File: src/rtl/spi_frame_loader.sv
// Framed SPI byte-stream parser: turns grid and move sections into register-file
// writes for the TPU, with frame-boundary detection and error reporting.
module spi_frame_loader #(
    parameter int WIDTH      = 8,
    parameter int HEIGHT     = 8,
    parameter int DATA_WIDTH = 8,
    parameter int MOVE_WIDTH = 16,
    parameter int MAX_MOVES  = 220,
    parameter logic [DATA_WIDTH-1:0] GRID_HEADER = 8'b11_01_01_01,
    parameter logic [DATA_WIDTH-1:0] MOVE_HEADER = 8'b11_10_10_10
) (
    input  logic                               clk,
    input  logic                               nrst,
    input  logic                               spi_iv,
    input  logic [DATA_WIDTH-1:0]              spi_id,
    output logic                               grid_we,
    output logic [$clog2(WIDTH*HEIGHT)-1:0]    grid_waddr,
    output logic [DATA_WIDTH-1:0]              grid_wdata,
    output logic                               move_we,
    output logic [$clog2(MAX_MOVES)-1:0]       move_waddr,
    output logic [MOVE_WIDTH-1:0]              move_wdata,
    output logic                               grid_done,
    output logic                               moves_done,
    output logic [$clog2(MAX_MOVES+1)-1:0]     move_count,
    output logic                               busy,
    output logic                               err,
    output logic [1:0]                         err_code
);

    localparam int NSQ = WIDTH * HEIGHT;
    localparam int BPM = MOVE_WIDTH / DATA_WIDTH;
    localparam int GAW = $clog2(NSQ);
    localparam int MAW = $clog2(MAX_MOVES);
    localparam int MCW = $clog2(MAX_MOVES + 1);
    localparam int BCW = (BPM > 1) ? $clog2(BPM) : 1;

    localparam logic [GAW-1:0] LAST_SQ = GAW'(NSQ - 1);
    localparam logic [BCW-1:0] LAST_B  = BCW'(BPM - 1);
    localparam logic [MCW-1:0] MAX_MC  = MCW'(MAX_MOVES);

    localparam logic [1:0] E_NONE  = 2'd0;
    localparam logic [1:0] E_HDR   = 2'd1;
    localparam logic [1:0] E_SHORT = 2'd2;
    localparam logic [1:0] E_OVF   = 2'd3;

    typedef enum logic [1:0] {
        S_IDLE,
        S_GRID,
        S_MOVES,
        S_DRAIN
    } state_t;

    state_t                 state_q, state_d;
    logic                   iv_q;
    logic [GAW-1:0]         sq_cnt_q, sq_cnt_d;
    logic [BCW-1:0]         b_cnt_q, b_cnt_d;
    logic [MOVE_WIDTH-1:0]  asm_q, asm_d;

    logic                   grid_we_q, grid_we_d;
    logic [GAW-1:0]         grid_waddr_q, grid_waddr_d;
    logic [DATA_WIDTH-1:0]  grid_wdata_q, grid_wdata_d;
    logic                   move_we_q, move_we_d;
    logic [MAW-1:0]         move_waddr_q, move_waddr_d;
    logic [MOVE_WIDTH-1:0]  move_wdata_q, move_wdata_d;
    logic                   grid_done_q, grid_done_d;
    logic                   moves_done_q, moves_done_d;
    logic [MCW-1:0]         move_count_q, move_count_d;
    logic                   busy_q, busy_d;
    logic                   err_q, err_d;
    logic [1:0]             err_code_q, err_code_d;
    logic [MOVE_WIDTH-1:0]  shifted;

    always_comb begin
        state_d      = state_q;
        sq_cnt_d     = sq_cnt_q;
        b_cnt_d      = b_cnt_q;
        asm_d        = asm_q;
        shifted      = MOVE_WIDTH'({asm_q, spi_id});
        grid_we_d    = 1'b0;
        grid_waddr_d = grid_waddr_q;
        grid_wdata_d = grid_wdata_q;
        move_we_d    = 1'b0;
        move_waddr_d = move_waddr_q;
        move_wdata_d = move_wdata_q;
        grid_done_d  = 1'b0;
        moves_done_d = 1'b0;
        move_count_d = move_count_q;
        err_d        = err_q;
        err_code_d   = err_code_q;

        // The first byte after a gap starts a new frame and wipes the previous report.
        if (spi_iv && !iv_q) begin
            err_d      = 1'b0;
            err_code_d = E_NONE;
        end

        unique case (state_q)
            S_IDLE: begin
                if (spi_iv) begin
                    if (spi_id == GRID_HEADER) begin
                        state_d  = S_GRID;
                        sq_cnt_d = '0;
                    end else if (spi_id == MOVE_HEADER) begin
                        state_d      = S_MOVES;
                        move_count_d = '0;
                        b_cnt_d      = '0;
                    end else begin
                        state_d    = S_DRAIN;
                        err_d      = 1'b1;
                        err_code_d = E_HDR;
                    end
                end
            end
            S_GRID: begin
                if (spi_iv) begin
                    grid_we_d    = 1'b1;
                    grid_waddr_d = sq_cnt_q;
                    grid_wdata_d = spi_id;
                    sq_cnt_d     = sq_cnt_q + 1'b1;
                    if (sq_cnt_q == LAST_SQ) begin
                        grid_done_d = 1'b1;
                        sq_cnt_d    = '0;
                        state_d     = S_IDLE;
                    end
                end else begin
                    state_d    = S_IDLE;
                    err_d      = 1'b1;
                    err_code_d = E_SHORT;
                end
            end
            S_MOVES: begin
                if (spi_iv) begin
                    asm_d   = shifted;
                    b_cnt_d = b_cnt_q + 1'b1;
                    if (b_cnt_q == LAST_B) begin
                        b_cnt_d = '0;
                        if (move_count_q < MAX_MC) begin
                            move_we_d    = 1'b1;
                            move_waddr_d = move_count_q[MAW-1:0];
                            move_wdata_d = shifted;
                            move_count_d = move_count_q + 1'b1;
                        end else begin
                            state_d    = S_DRAIN;
                            err_d      = 1'b1;
                            err_code_d = E_OVF;
                        end
                    end
                end else begin
                    // Section closes on the gap; a half-built move is dropped, not written.
                    moves_done_d = 1'b1;
                    state_d      = S_IDLE;
                    if (b_cnt_q != '0) begin
                        err_d      = 1'b1;
                        err_code_d = E_SHORT;
                    end
                end
            end
            S_DRAIN: begin
                if (!spi_iv) begin
                    state_d = S_IDLE;
                end
            end
            default: state_d = S_IDLE;
        endcase

        busy_d = (state_d != S_IDLE);
    end

    always_ff @(posedge clk or negedge nrst) begin
        if (!nrst) begin
            state_q      <= S_IDLE;
            iv_q         <= 1'b0;
            sq_cnt_q     <= '0;
            b_cnt_q      <= '0;
            asm_q        <= '0;
            grid_we_q    <= 1'b0;
            grid_waddr_q <= '0;
            grid_wdata_q <= '0;
            move_we_q    <= 1'b0;
            move_waddr_q <= '0;
            move_wdata_q <= '0;
            grid_done_q  <= 1'b0;
            moves_done_q <= 1'b0;
            move_count_q <= '0;
            busy_q       <= 1'b0;
            err_q        <= 1'b0;
            err_code_q   <= E_NONE;
        end else begin
            state_q      <= state_d;
            iv_q         <= spi_iv;
            sq_cnt_q     <= sq_cnt_d;
            b_cnt_q      <= b_cnt_d;
            asm_q        <= asm_d;
            grid_we_q    <= grid_we_d;
            grid_waddr_q <= grid_waddr_d;
            grid_wdata_q <= grid_wdata_d;
            move_we_q    <= move_we_d;
            move_waddr_q <= move_waddr_d;
            move_wdata_q <= move_wdata_d;
            grid_done_q  <= grid_done_d;
            moves_done_q <= moves_done_d;
            move_count_q <= move_count_d;
            busy_q       <= busy_d;
            err_q        <= err_d;
            err_code_q   <= err_code_d;
        end
    end

    assign grid_we    = grid_we_q;
    assign grid_waddr = grid_waddr_q;
    assign grid_wdata = grid_wdata_q;
    assign move_we    = move_we_q;
    assign move_waddr = move_waddr_q;
    assign move_wdata = move_wdata_q;
    assign grid_done  = grid_done_q;
    assign moves_done = moves_done_q;
    assign move_count = move_count_q;
    assign busy       = busy_q;
    assign err        = err_q;
    assign err_code   = err_code_q;

endmodule

File: config.mk
export PLATFORM = asap7
export DESIGN_NAME = spi_frame_loader
export DESIGN_NICKNAME = d
export VERILOG_FILES = /design/src/rtl/spi_frame_loader.sv
export SDC_FILE = /design/constraint.sdc
export NUM_CORES = 1
export LEC_CHECK = 0
export ABC_AREA = 1
export CAP_MARGIN = 0
export CORE_MARGIN = 1
export CORE_UTILIZATION = 39
export CORNER = BC
export DETAILED_ROUTE_END_ITERATION = 8
export DONT_BUFFER_PORTS = 1
export SLEW_MARGIN = 5
export SYNTH_ARGS = -nofsm -noshare
export SYNTH_HDL_FRONTEND = slang
export SYNTH_SLANG_ARGS = --single-unit
File: constraint.sdc
# times in ps, capacitances in fF
create_clock -name clk -period 207 [get_ports clk]
set_input_delay 0 -clock clk [delete_from_list [all_inputs] [get_ports clk]]
set_output_delay 0 -clock clk [all_outputs]
set_load 0.5 [all_outputs]
---- Yosys cells after proc, flatten, opt, wreduce, memory -nomap -nowiden ----
Cells that the tools add are included.
Widths: inputs -> output; s select.
operators by class
  $add $sub $neg .......................... 3
  $lt $le $gt $ge ......................... 1
  eq/ne operators ......................... 14
  mux-type cells .......................... 59
  reductions and logical operators ........ 12
operator list
  cell                 number
  $mux 8               6
  $mux 2               17
  $mux 1               26
  $mux 6               4
  $eq 8x8->1 const B   2
  $ne 2x2->1 const B   8
  $pmux 8 s2           1
  $pmux 6 s2           1
  $add 8x1->8 const B  1
  $lt 8x8->1 const B   1
  $pmux 2 s4           1
  $reduce_and 4->1     2
  $reduce_and 7->1     1
  $add 6x1->6 const B  1
  $eq 6x6->1 const B   1
  $pmux 2 s3           1
  $reduce_bool 2->1    3
  $reduce_and 5->1     1
  $eq 2x2->1 const B   2
  $reduce_and 2->1     2
  $pmux 1 s3           1
  $eq 2x1->1 const B   1
  $logic_not 2->1      1
  $pmux 1 s2           1
  3 further kinds      3
word-level totals
  bits in registers ....................... 72
  input port bits ......................... 11
  output and inout port bits .............. 54
  word-level logic and storage cells ...... 106

---- Depth between registers and ports, before layout ----
Gate-level depths: netlist of the first run.
  depth in word-level cells ............... 7
  gate-level depth with buffers ........... 9
  gate-level depth less buffers ........... 9

---- Worst setup path before layout of the first run ----
OpenSTA, ideal clock, no wires.
  kind .................................... reg-to-reg
  from .................................... register move_count_q[2], in the netlist move_count[2]
  to ...................................... register move_count_q[1], in the netlist move_count[1]
  setup time .............................. 15.1 ps
  data arrival time ....................... 188.6 ps
  required time ........................... 191.9 ps
  path slack .............................. 3.3 ps
  stages on the path, launching flop included .. 8
  path buffers ............................ 0
  clock period less this slack ............ 203.7 ps
  cell sequence ........................... DFFASRHQNx1 > NOR2x2 > NAND2x2 > AO21x2 > AOI21x1 > AOI21x1 > NAND2x1 > NAND2x1
between the ends
  longest elaborated chain between the ends .. 3
ends and longest elaborated chain
  what                        RTL line  RTL
  from (decl)                 67        logic [MCW-1:0] move_count_q, move_count_d;
  from (signal assigned)      202       move_count_q <= move_count_d;
  $lt 8x8->1                  137       if (move_count_q < MAX_MC) begin
  $ne 2x2->1 (no line)        -
  $reduce_and 7->1 (no line)  -
No other way between the ends.
A chain may end at the register's enable or synchronous reset.

---- Worst setup path in the final report of the first run ----
  from .................................... register move_count_q[3], in the netlist move_count[3]
  to ...................................... register move_wdata_q[9], in the netlist move_wdata[9]
between the ends
  longest elaborated chain between the ends .. 2
ends and longest elaborated chain
  what                        RTL line  RTL
  $lt 8x8->1                  137
  $reduce_and 4->1 (no line)  -
  to (signal assigned)        199       move_wdata_q <= move_wdata_d;
  to (decl)                   64        logic [MOVE_WIDTH-1:0] move_wdata_q, move_wdata_d;
No other way between the ends.

==> results.ini, run 1 <==
[run_status]
status=complete, no violations

[sta]
setup_viol=0
fin_ws_ps=12.2
clock_skew_ps=2.73
worst_slew_pin_slew_ps=115
drv_slew=0
relSlewSlack_pct=64.2
final.setup.tns_ps=0
hold_slack_ps=1.12
rsz0062_at_grt=no
min_period_ps=195
finalCritPeriodShare_pct=94.1
fmax_mhz=5130
finalHoldViolations=0

[synth]
synth_common_cells=72 x DFFASRHQNx1, 67 x INVx1, 52 x NOR2x1
synth_cells=372
synth_comb_area_leader=simple AND/OR/NAND/NOR gates
synth_compound_area_share_pct=16.6
yosys.area_share.simple_pct=22.9
async_flop_share_pct=100
synth_fa_ha_area_share_pct=0
synth_area_um2=52.5
yosysTopAreaCell=DFFASRHQNx1
synth.most_common_cell=DFFASRHQNx1
synthXorXnorAreaFrac_pct=0.611
ys_ff_latch=72
ys_seq_area_share_pct=52.0
synthFlopType=DFFASRHQNx1
synth.distinct_cells=24
yosysWarnings=1
synth_area_leaders=DFFASRHQNx1 52%, NOR2x1 8.7%, NAND2x1 7.5%, AO21x1 7.2%, INVx1 5.6%
synth_area_per_cell_um2=0.141
synth.top_cell.area_share_pct=52.0

[finish]
fin_cells=604
num_antenna_cells=0
area_growth_pct=23.7
drive_above_1_share_pct=23.8
fin_nets=526

[setup_path]
worstPathArrival_ps=228
crit_path_max_fanout=18
reg2reg_from=move_count[3]
cp_slowest_cell=DFFASRHQNx1
start_kind=flip-flop
reg2reg_depth=8
critical_path.top_delay_family=simple AND/OR/NAND/NOR gates
critPathKind=reg -> reg
rrSetupSlack_ps=12
critPathBufInv=1
cp-end-kind=flip-flop
rr_endpoint=move_wdata[9]
cpPeakStageDelay_ps=50
required_ps=240
crit_path_cell_trace=NOR2x2 -> NAND2x2 -> AO21x2 -> NAND2x1 -> NOR2x2 -> BUFx6f -> NAND2x1 -> OA21x2
critical_path.startpoint=move_count[3]

[power]
p_leak_nw=29.5
peakVddDrop_uv=7940
pwr_density_cell_nw_per_um2=28800

[grt]
use_m4_pct=2.86
grt_use_total_pct=7.37
grtUsagem3_pct=13.9
grt.m2_usage_pct=16.7
grt_pass1_vias=3325
busiest_layer=M2
grt_max_degree=73
grt_overflow=0
grt_pass1_wl_um=1670

[placed_design]
hpwl_um=726
gp_congestion=0.534
numPortBuffers=0
dp_cells=535
dp_slack_ps=6.48

[clocking]
cts_buffer_depth=2
clock_sinks=72
cts_tree=done
clk_latency_ps=47
path_clk_slew_ps=17
htree_levels=3
cts-buffers-inserted=9
ctsRootBufferMaster=BUFx4

[job]
maxCapViolCount=0

[floorplanning]
die_h_um=13.6
initial_core_util_pct=40.1
design.core.area_um2=131
ios=65
dieArea_um2=185
rows=42
die_w_um=13.6

[route]
wl_um=1070
drc=0
num_vias=3550
firstDrtPassIters=3
first_iter_violations=112
vias_per_cell=5.88
wl_per_cell_um=1.76
final_antenna_net_count=0

[hold_path]
hold_path_class=in -> async

cell usage in the layout (no fill, tap or decap), drive strengths merged, types with 2 or more instances in the layout:
cell and count:
AO21 44, NAND2 47, BUF 85, NOR2 55, AND2 9, DFFASRHQN 72
AND3 9, TIEHI 72, NOR3 3, AOI21 6, NAND3 4, XOR2 2
INV 74, OA21 15, OAI21 21
kinds of logic (layout without fill, tap and decap cells):
family	count (synthesis)	in the layout
AOI/OAI and AO/OA	87	87
xor gates and xnor gates	2	2
buffers and inverters	82	159
DFF	72	72
other	1	72
and+or+nand+nor	128	128
state kept, by name (all words and copies together) (netlist names), 6 cells and up:
name	cells
move_wdata	16
sq_cnt_q	6
asm_q	8
move_waddr	8
grid_wdata	8
move_count	8
grid_waddr	6
worst reg2reg max path, delay by kind of cell, from the launching register on:
family          cells  stage delay [ps]
compound gates      2               40
flops               1               50
simple gates        5               66
buf+inv             1               24
where the power goes:
| group | total [W] | internal [W] | switching, W | leakage [nW] |
|---|---|---|---|---|
| Sequential | 0.000856 | 0.000734 | 0.000122 | 8.04 |
| Clock | 0.000396 | 0.000216 | 0.000180 | 1.52 |
| Combinational | 0.000617 | 0.000299 | 0.000318 | 19.9 |
| Total | 0.00187 | 0.00125 | 0.000620 | 29.5 |
timing repair:
action	CTS	global route
hold buffers	45	4
endpoints found under the hold margin	126	33
setup buffers	0	3
setup endpoints to repair	0	14
gates resized for setup	0	1
per-stage QoR:
stage	utilization, %	total power (W)	instance area (µm²)
2_1_floorplan	-	0.00133	55.6
3_3_place_gp	44.8	0.00141	58.8
3_5_place_dp	44.8	0.00142	58.8
4_1_cts	48.8	0.00188	64.0
5_1_grt	49.5	0.00194	64.9
6_report	49.5	0.00187	64.9
layout make-up:
type / count / area [µm²]
Sequential cell: 72 / 27.3
Inverter: 73 / 3.32
Tie cell: 72 / 3.15
Tap cell: 84 / 2.45
Clock inverter: 1 / 0.0875
Fill cell: 693 / 66.1
Timing Repair Buffer: 70 / 5.79
Clock buffer: 15 / 1.82
Multi-Input combinational cell: 217 / 21.0
layer usage:
metal / wire length [µm] / vias to the layer above
M1: - / 1355
M2: 409 / 1949
M3: 487 / 201
M4: 122 / 45
M5: 46 / 0
M6: 0 / 0
M7: 0 / -
how the worst max path moves through the flow:
stage / to / slack [ps] / depth (start not counted)
detailed placement: move_wdata[13] / 6 / 8
finish: move_wdata[9] / 12 / 8
floorplan: move_count[1] / 3 / 7
global route: move_wdata[1] / 6 / 9
CTS: move_wdata[15] / 4 / 8
global placement: move_wdata[11] / 9 / 8
Power figures use the tool's default switching activity.
==> inputs of run 2 (changes only) <==
--- a/config.mk
+++ b/config.mk
@@ -12,6 +12,7 @@
 export CORNER = BC
 export DETAILED_ROUTE_END_ITERATION = 8
 export DONT_BUFFER_PORTS = 1
+export PLACE_DENSITY = 0.63
 export SLEW_MARGIN = 5
 export SYNTH_ARGS = -nofsm -noshare
 export SYNTH_HDL_FRONTEND = slang
==> results.ini, run 2 (synthesis gave the netlist of run 1 again) <==
[setup_path]
crit_path_max_fanout=12  ; was 18
worstPathArrival_ps=232  ; was 228 ps
required_ps=240  ; about the same
cp-end-kind=flip-flop  ; unchanged
start_kind=flip-flop  ; unchanged
reg2reg_depth=9  ; was 8
critPathKind=reg -> reg  ; unchanged

[sta]
finalCritPeriodShare_pct=95.9  ; was 94.1%
fmax_mhz=5040  ; was 5130 MHz
worst_slew_pin_slew_ps=286  ; was 115 ps
rsz0062_at_grt=no  ; unchanged
finalHoldViolations=1  ; was 0
relSlewSlack_pct=10.5  ; was 64.2%
drv_slew=0  ; unchanged
hold_slack_ps=-0.467  ; was 1.12 ps
clock_skew_ps=2.71  ; was 2.73 ps
min_period_ps=198  ; was 195 ps
setup_viol=0  ; unchanged
final.setup.tns_ps=0  ; unchanged

[grt]
grt_use_total_pct=7.30  ; was 7.37%
grt_pass1_vias=3285  ; was 3,325
grt_overflow=0  ; unchanged
grt_pass1_wl_um=1650  ; was 1670 µm
grt_max_degree=73  ; unchanged

[placed_design]
placed_area_um2=58.9  ; was 58.8 µm²
gp_congestion=0.544  ; was 0.534
numPortBuffers=0  ; unchanged
hpwl_um=709  ; was 726 µm

[clocking]
htree_levels=3  ; unchanged
ctsRootBufferMaster=BUFx4  ; unchanged
clock_sinks=72  ; unchanged
path_clk_slew_ps=16  ; was 17 ps
cts_buffer_depth=2  ; unchanged
postCtsResizedCells=0  ; unchanged
cts_tree=done  ; unchanged
cts-buffers-inserted=9  ; unchanged
clk_latency_ps=47  ; about the same

[route]
drc=0  ; unchanged
wl_um=1050  ; was 1070 µm
wl_m2_um=421  ; was 409 µm
firstDrtPassIters=2  ; was 3
wl_m4_um=105  ; was 122 µm
num_vias=3601  ; was 3,550
first_iter_violations=59  ; was 112
wl_per_cell_um=1.75  ; was 1.76 µm
dr_wl_m3_um=476  ; was 487 µm
vias_per_cell=6.02  ; was 5.88
final_antenna_net_count=0  ; unchanged

[floorplanning]
rows=42  ; unchanged
design.core.area_um2=131  ; unchanged
ios=65  ; unchanged
dieArea_um2=185  ; unchanged
die_h_um=13.6  ; unchanged
die_w_um=13.6  ; unchanged
initial_core_util_pct=40.1  ; unchanged

[power]
pwr_density_cell_nw_per_um2=29600  ; was 28,800 nW/µm²
peakVddDrop_uv=9390  ; was 7940 µV
p_leak_nw=29.2  ; was 29.5 nW

[finish]
drive_above_1_share_pct=23.0  ; was 23.8%
utilization_pct=49.3  ; was 49.5%
fin_nets=520  ; was 526
layout_common_cells=72 x DFFASRHQNx1, 72 x TIEHIx1, 67 x INVx1, 52 x NOR2x1, 47 x BUFx2  ; was 72 x DFFASRHQNx1, 72 x TIEHIx1, 67 x INVx1, 52 x NOR2x1, 51 x BUFx2
finalInstanceArea_um2=64.5  ; was 64.9 µm²
largest_reg_flops=16  ; unchanged
fillers=704  ; was 693
num_antenna_cells=0  ; unchanged
area_growth_pct=22.9  ; was 23.7%

[run_status]
status=finished, violations left  ; was complete, no violations
violations=hold timing

[job]
maxCapViolCount=0  ; unchanged

[hold_path]
hold_path_class=in -> async  ; unchanged

-- run 2: changes by cell type in the layout (fill, tap and decap cells not counted), sizes merged --
cell | before | now
INV | 74 | 73
BUF | 85 | 80
-- run 2: layout make-up --
cell class | instances | area [µm²] | share of cell area (%)
Sequential cell | 72 | 27.3 | 42.3
Multi-Input combinational cell | 217 | 21.0 | 32.6
Timing Repair Buffer | 64 | 5.10 | 7.91
Inverter | 73 | 3.32 | 5.15
Tie cell | 72 | 3.15 | 4.88
Tap cell | 84 | 2.45 | 3.79
Clock buffer | 16 | 2.22 | 3.43
-- run 2: final timing paths --
path                                     from             to  slack, ps
worst max-delay path            move_count[3]  move_wdata[7]          9
worst min-delay path                     nrst            err       -0.5
worst max register to register  move_count[3]  move_wdata[7]          9
worst min register to register    err_code[0]    err_code[0]         38
max in group asynchronous                nrst  move_wdata[6]        133
min in group clk                       spi_iv           iv_q          4
-- run 2: what timing repair did --
| action | 4_1_cts | 5_1_grt |
|---|---|---|
| endpoints found under the hold margin | 125 | 4 |
| setup endpoints to repair | 0 | 1 |
| hold buffers | 45 | 1 |
| setup buffers | 0 | 1 |
-- run 2: where the power goes --
group | switching (W) | leakage (nW) | internal (W)
registers | 0.000122 | 8.04 | 0.000736
logic | 0.000312 | 19.3 | 0.000289
clock network | 0.000180 | 1.87 | 0.000271
total | 0.000614 | 29.2 | 0.00130
-- run 2: stage by stage --
| stage | hold slack (ps) | cells | setup WS [ps] | power [W] |
|---|---|---|---|---|
| 2_1_floorplan | -16.9 | 443 | 3.33 | 0.00133 |
| 3_3_place_gp | -9.33 | 535 | 12.3 | 0.00141 |
| 3_5_place_dp | -9.34 | 535 | 9.73 | 0.00142 |
| 4_1_cts | 2.42 | 596 | 6.53 | 0.00192 |
| 5_1_grt | 2.31 | 598 | 1.12 | 0.00199 |
| 6_report | -0.467 | 598 | 8.57 | 0.00191 |
-- run 2: critical path, stage by stage (launching register included) --
cell	delay (ps)
DFFASRHQNx1	51
NOR2x2	14
NAND2x2	10
AO21x2	23
NAND2x1	13
NOR2x2	18
BUFx6f	21
NOR2x1	8
AO21x1	12
BUFx2	13
-- run 2: layer usage --
metal / GRT usage (%) / part of all wire [%]
M2: 17.1 / 40
M4: 2.79 / 10
M7: 0 / 0
M3: 13.5 / 46
M6: 0 / 0
M5: 2.60 / 4.0
==> inputs of run 3 (changes only) <==
--- a/config.mk
+++ b/config.mk
@@ -6,13 +6,13 @@
 export NUM_CORES = 1
 export LEC_CHECK = 0
 export ABC_AREA = 1
+export BUFFER_PORTS_ARGS = -buffer_cell BUFx2_ASAP7_75t_R
 export CAP_MARGIN = 0
 export CORE_MARGIN = 1
 export CORE_UTILIZATION = 39
 export CORNER = BC
 export DETAILED_ROUTE_END_ITERATION = 8
-export DONT_BUFFER_PORTS = 1
-export PLACE_DENSITY = 0.63
+export PLACE_DENSITY = 0.67
 export SLEW_MARGIN = 5
 export SYNTH_ARGS = -nofsm -noshare
 export SYNTH_HDL_FRONTEND = slang
==> constraint.sdc (replaced) <==
# times in ps, capacitances in fF
create_clock -name clk -period 207 [get_ports clk]
set_input_delay 10.35 -clock clk [delete_from_list [all_inputs] [get_ports clk]]
set_output_delay 10.35 -clock clk [all_outputs]
set_load 0.5 [all_outputs]
==> results.ini, run 3 (synthesis gave the netlist of run 1 again) <==
[sta]
relSlewSlack_pct=68.1  ; was 10.5%
finalCritPeriodShare_pct=95.6  ; was 95.9%
fin_ws_ps=9.03  ; was 8.57 ps
fmax_mhz=5050  ; was 5040 MHz
worst_slew_pin_slew_ps=102  ; was 286 ps
drv_slew=0  ; unchanged
min_period_ps=198  ; about the same
finalHoldViolations=0  ; was 1
final.setup.tns_ps=0  ; unchanged
setup_viol=0  ; unchanged
rsz0062_at_grt=no  ; unchanged
clock_skew_ps=3.04  ; was 2.71 ps

[setup_path]
critPathKind=reg -> reg  ; unchanged
cp_slowest_cell=DFFASRHQNx1  ; unchanged
critical_path.top_delay_family=simple AND/OR/NAND/NOR gates  ; unchanged
crit_path_max_fanout=31  ; was 12
start_kind=flip-flop  ; unchanged
critPathBufInv=1  ; was 2
cp-end-kind=flip-flop  ; unchanged
cpPeakStageDelay_ps=51  ; about the same
critical_path.startpoint=move_count[2]  ; was move_count[3]
required_ps=241  ; was 240 ps
reg2reg_from=move_count[2]  ; was move_count[3]
crit_path_cell_trace=NOR2x2 -> NAND2x2 -> AO21x2 -> NAND2x1 -> NOR2x2 -> BUFx6f -> NAND2x1 -> OA21x2  ; was NOR2x2 -> NAND2x2 -> AO21x2 -> NAND2x1 -> NOR2x2 -> BUFx6f -> NOR2x1 -> AO21x1 -> BUFx2
worstPathArrival_ps=232  ; about the same
rrSetupSlack_ps=9  ; about the same

[grt]
grt_pass1_vias=3350  ; was 3,285
grt_use_total_pct=6.98  ; was 7.30%
grt_overflow=0  ; unchanged
grt_pass1_wl_um=1600  ; was 1650 µm
grt_max_degree=32  ; was 73

[finish]
mostFrequentLayoutCell=BUFx2
area_growth_pct=28.1  ; was 22.9%
fin_nets=562  ; was 520
largest_reg_flops=16  ; unchanged
drive_above_1_share_pct=28.8  ; was 23.0%
num_antenna_cells=0  ; unchanged
layout_common_cells=88 x BUFx2, 72 x DFFASRHQNx1, 72 x TIEHIx1, 67 x INVx1, 52 x NOR2x1  ; was 72 x DFFASRHQNx1, 72 x TIEHIx1, 67 x INVx1, 52 x NOR2x1, 47 x BUFx2

[placed_design]
dp_slack_ps=7.02  ; was 9.73 ps
numPortBuffers=64  ; was 0
gp_congestion=0.540  ; was 0.544
hpwl_um=734  ; was 709 µm

[route]
wl_um=1000  ; was 1050 µm
wl_per_cell_um=1.57  ; was 1.75 µm
drc=0  ; unchanged
final_antenna_net_count=0  ; unchanged
num_vias=3678  ; was 3,601
firstDrtPassIters=4  ; was 2
first_iter_violations=37  ; was 59
vias_per_cell=5.75  ; was 6.02

[clocking]
cts_tree=done  ; unchanged
clk_latency_ps=48  ; was 47 ps
path_clk_slew_ps=17  ; was 16 ps
postCtsResizedCells=0  ; unchanged
cts-buffers-inserted=9  ; unchanged
clock_sinks=72  ; unchanged
cts_buffer_depth=2  ; unchanged
ctsRootBufferMaster=BUFx4  ; unchanged
htree_levels=3  ; unchanged

[floorplanning]
initial_core_util_pct=40.1  ; unchanged
dieArea_um2=185  ; unchanged
die_h_um=13.6  ; unchanged
design.core.area_um2=131  ; unchanged
ios=65  ; unchanged
die_w_um=13.6  ; unchanged
rows=42  ; unchanged

[hold_path]
min_from=spi_id[2]
hold_path_class=in -> reg  ; was in -> async

[power]
p_leak_nw=31.0  ; was 29.2 nW
pwr_density_cell_nw_per_um2=29500  ; was 29,600 nW/µm²
peakVddDrop_uv=7940  ; was 9390 µV

[job]
maxCapViolCount=0  ; unchanged

[run_status]
status=complete, no violations  ; was finished, violations left

## run 3: cell type report
cell class / count / area, µm²
clock buffers: 13 / 1.74
clock inverters: 3 / 0.248
fillers: 714 / 63.8
inverters: 73 / 3.32
multi-input cells: 217 / 21.0
flip-flops and latches: 72 / 27.3
well taps: 84 / 2.45
tie cells: 72 / 3.15
repair buffers: 106 / 8.05
## run 3: path summary, 6_finish.rpt
kind / end / depth (start not counted)
max: move_wdata[12] / 8
min: grid_wdata[2] / 4
max reg2reg: move_wdata[12] / 8
min reg2reg: err_code[0] / 1
max in group asynchronous: move_wdata[5] / 4
min in group asynchronous: grid_wdata[7] / 4
## run 3: report_power, final
| group | total (W) | leakage, nW | switching (W) | internal [W] |
|---|---|---|---|---|
| combinational | 0.000722 | 21.3 | 0.000341 | 0.000381 |
| clock | 0.000410 | 1.63 | 0.000190 | 0.000220 |
| sequential | 0.000853 | 8.04 | 0.000119 | 0.000734 |
| total | 0.00198 | 31.0 | 0.000650 | 0.00133 |
## run 3: routing by layer
layer,vias up,global-route usage [%],wire length (µm)
M1,1427,-,-
M2,2025,15.9,406
M3,179,13.0,469
M4,47,2.42,84
M5,0,3.12,41
M6,0,0,0
M7,-,0,0
## run 3: metrics by stage
stage	area (µm²)	hold WS (ps)	instances	total power, W	util, %
finish	67.3	3.41	640	0.00198	51.3
floorplan	55.6	-6.55	443	0.00133	-
detailed placement	63.3	26.2	597	0.00158	48.3
global placement	63.3	26.2	597	0.00158	48.3
CTS	66.8	0.312	635	0.00200	51.0
global route	67.3	0.847	640	0.00207	51.3
## run 3: repair_timing
action | CTS | global route
setup buffers | 0 | 3
hold endpoints to repair | 57 | 2
setup endpoints to repair | 0 | 6
hold buffers | 22 | 2
## run 3: worst register-to-register path, stage delays in order, from the launching register on
cell	delay, ps
DFFASRHQNx1	51
NOR2x2	14
NAND2x2	10
AO21x2	24
NAND2x1	14
NOR2x2	13
BUFx6f	24
NAND2x1	19
OA21x2	17
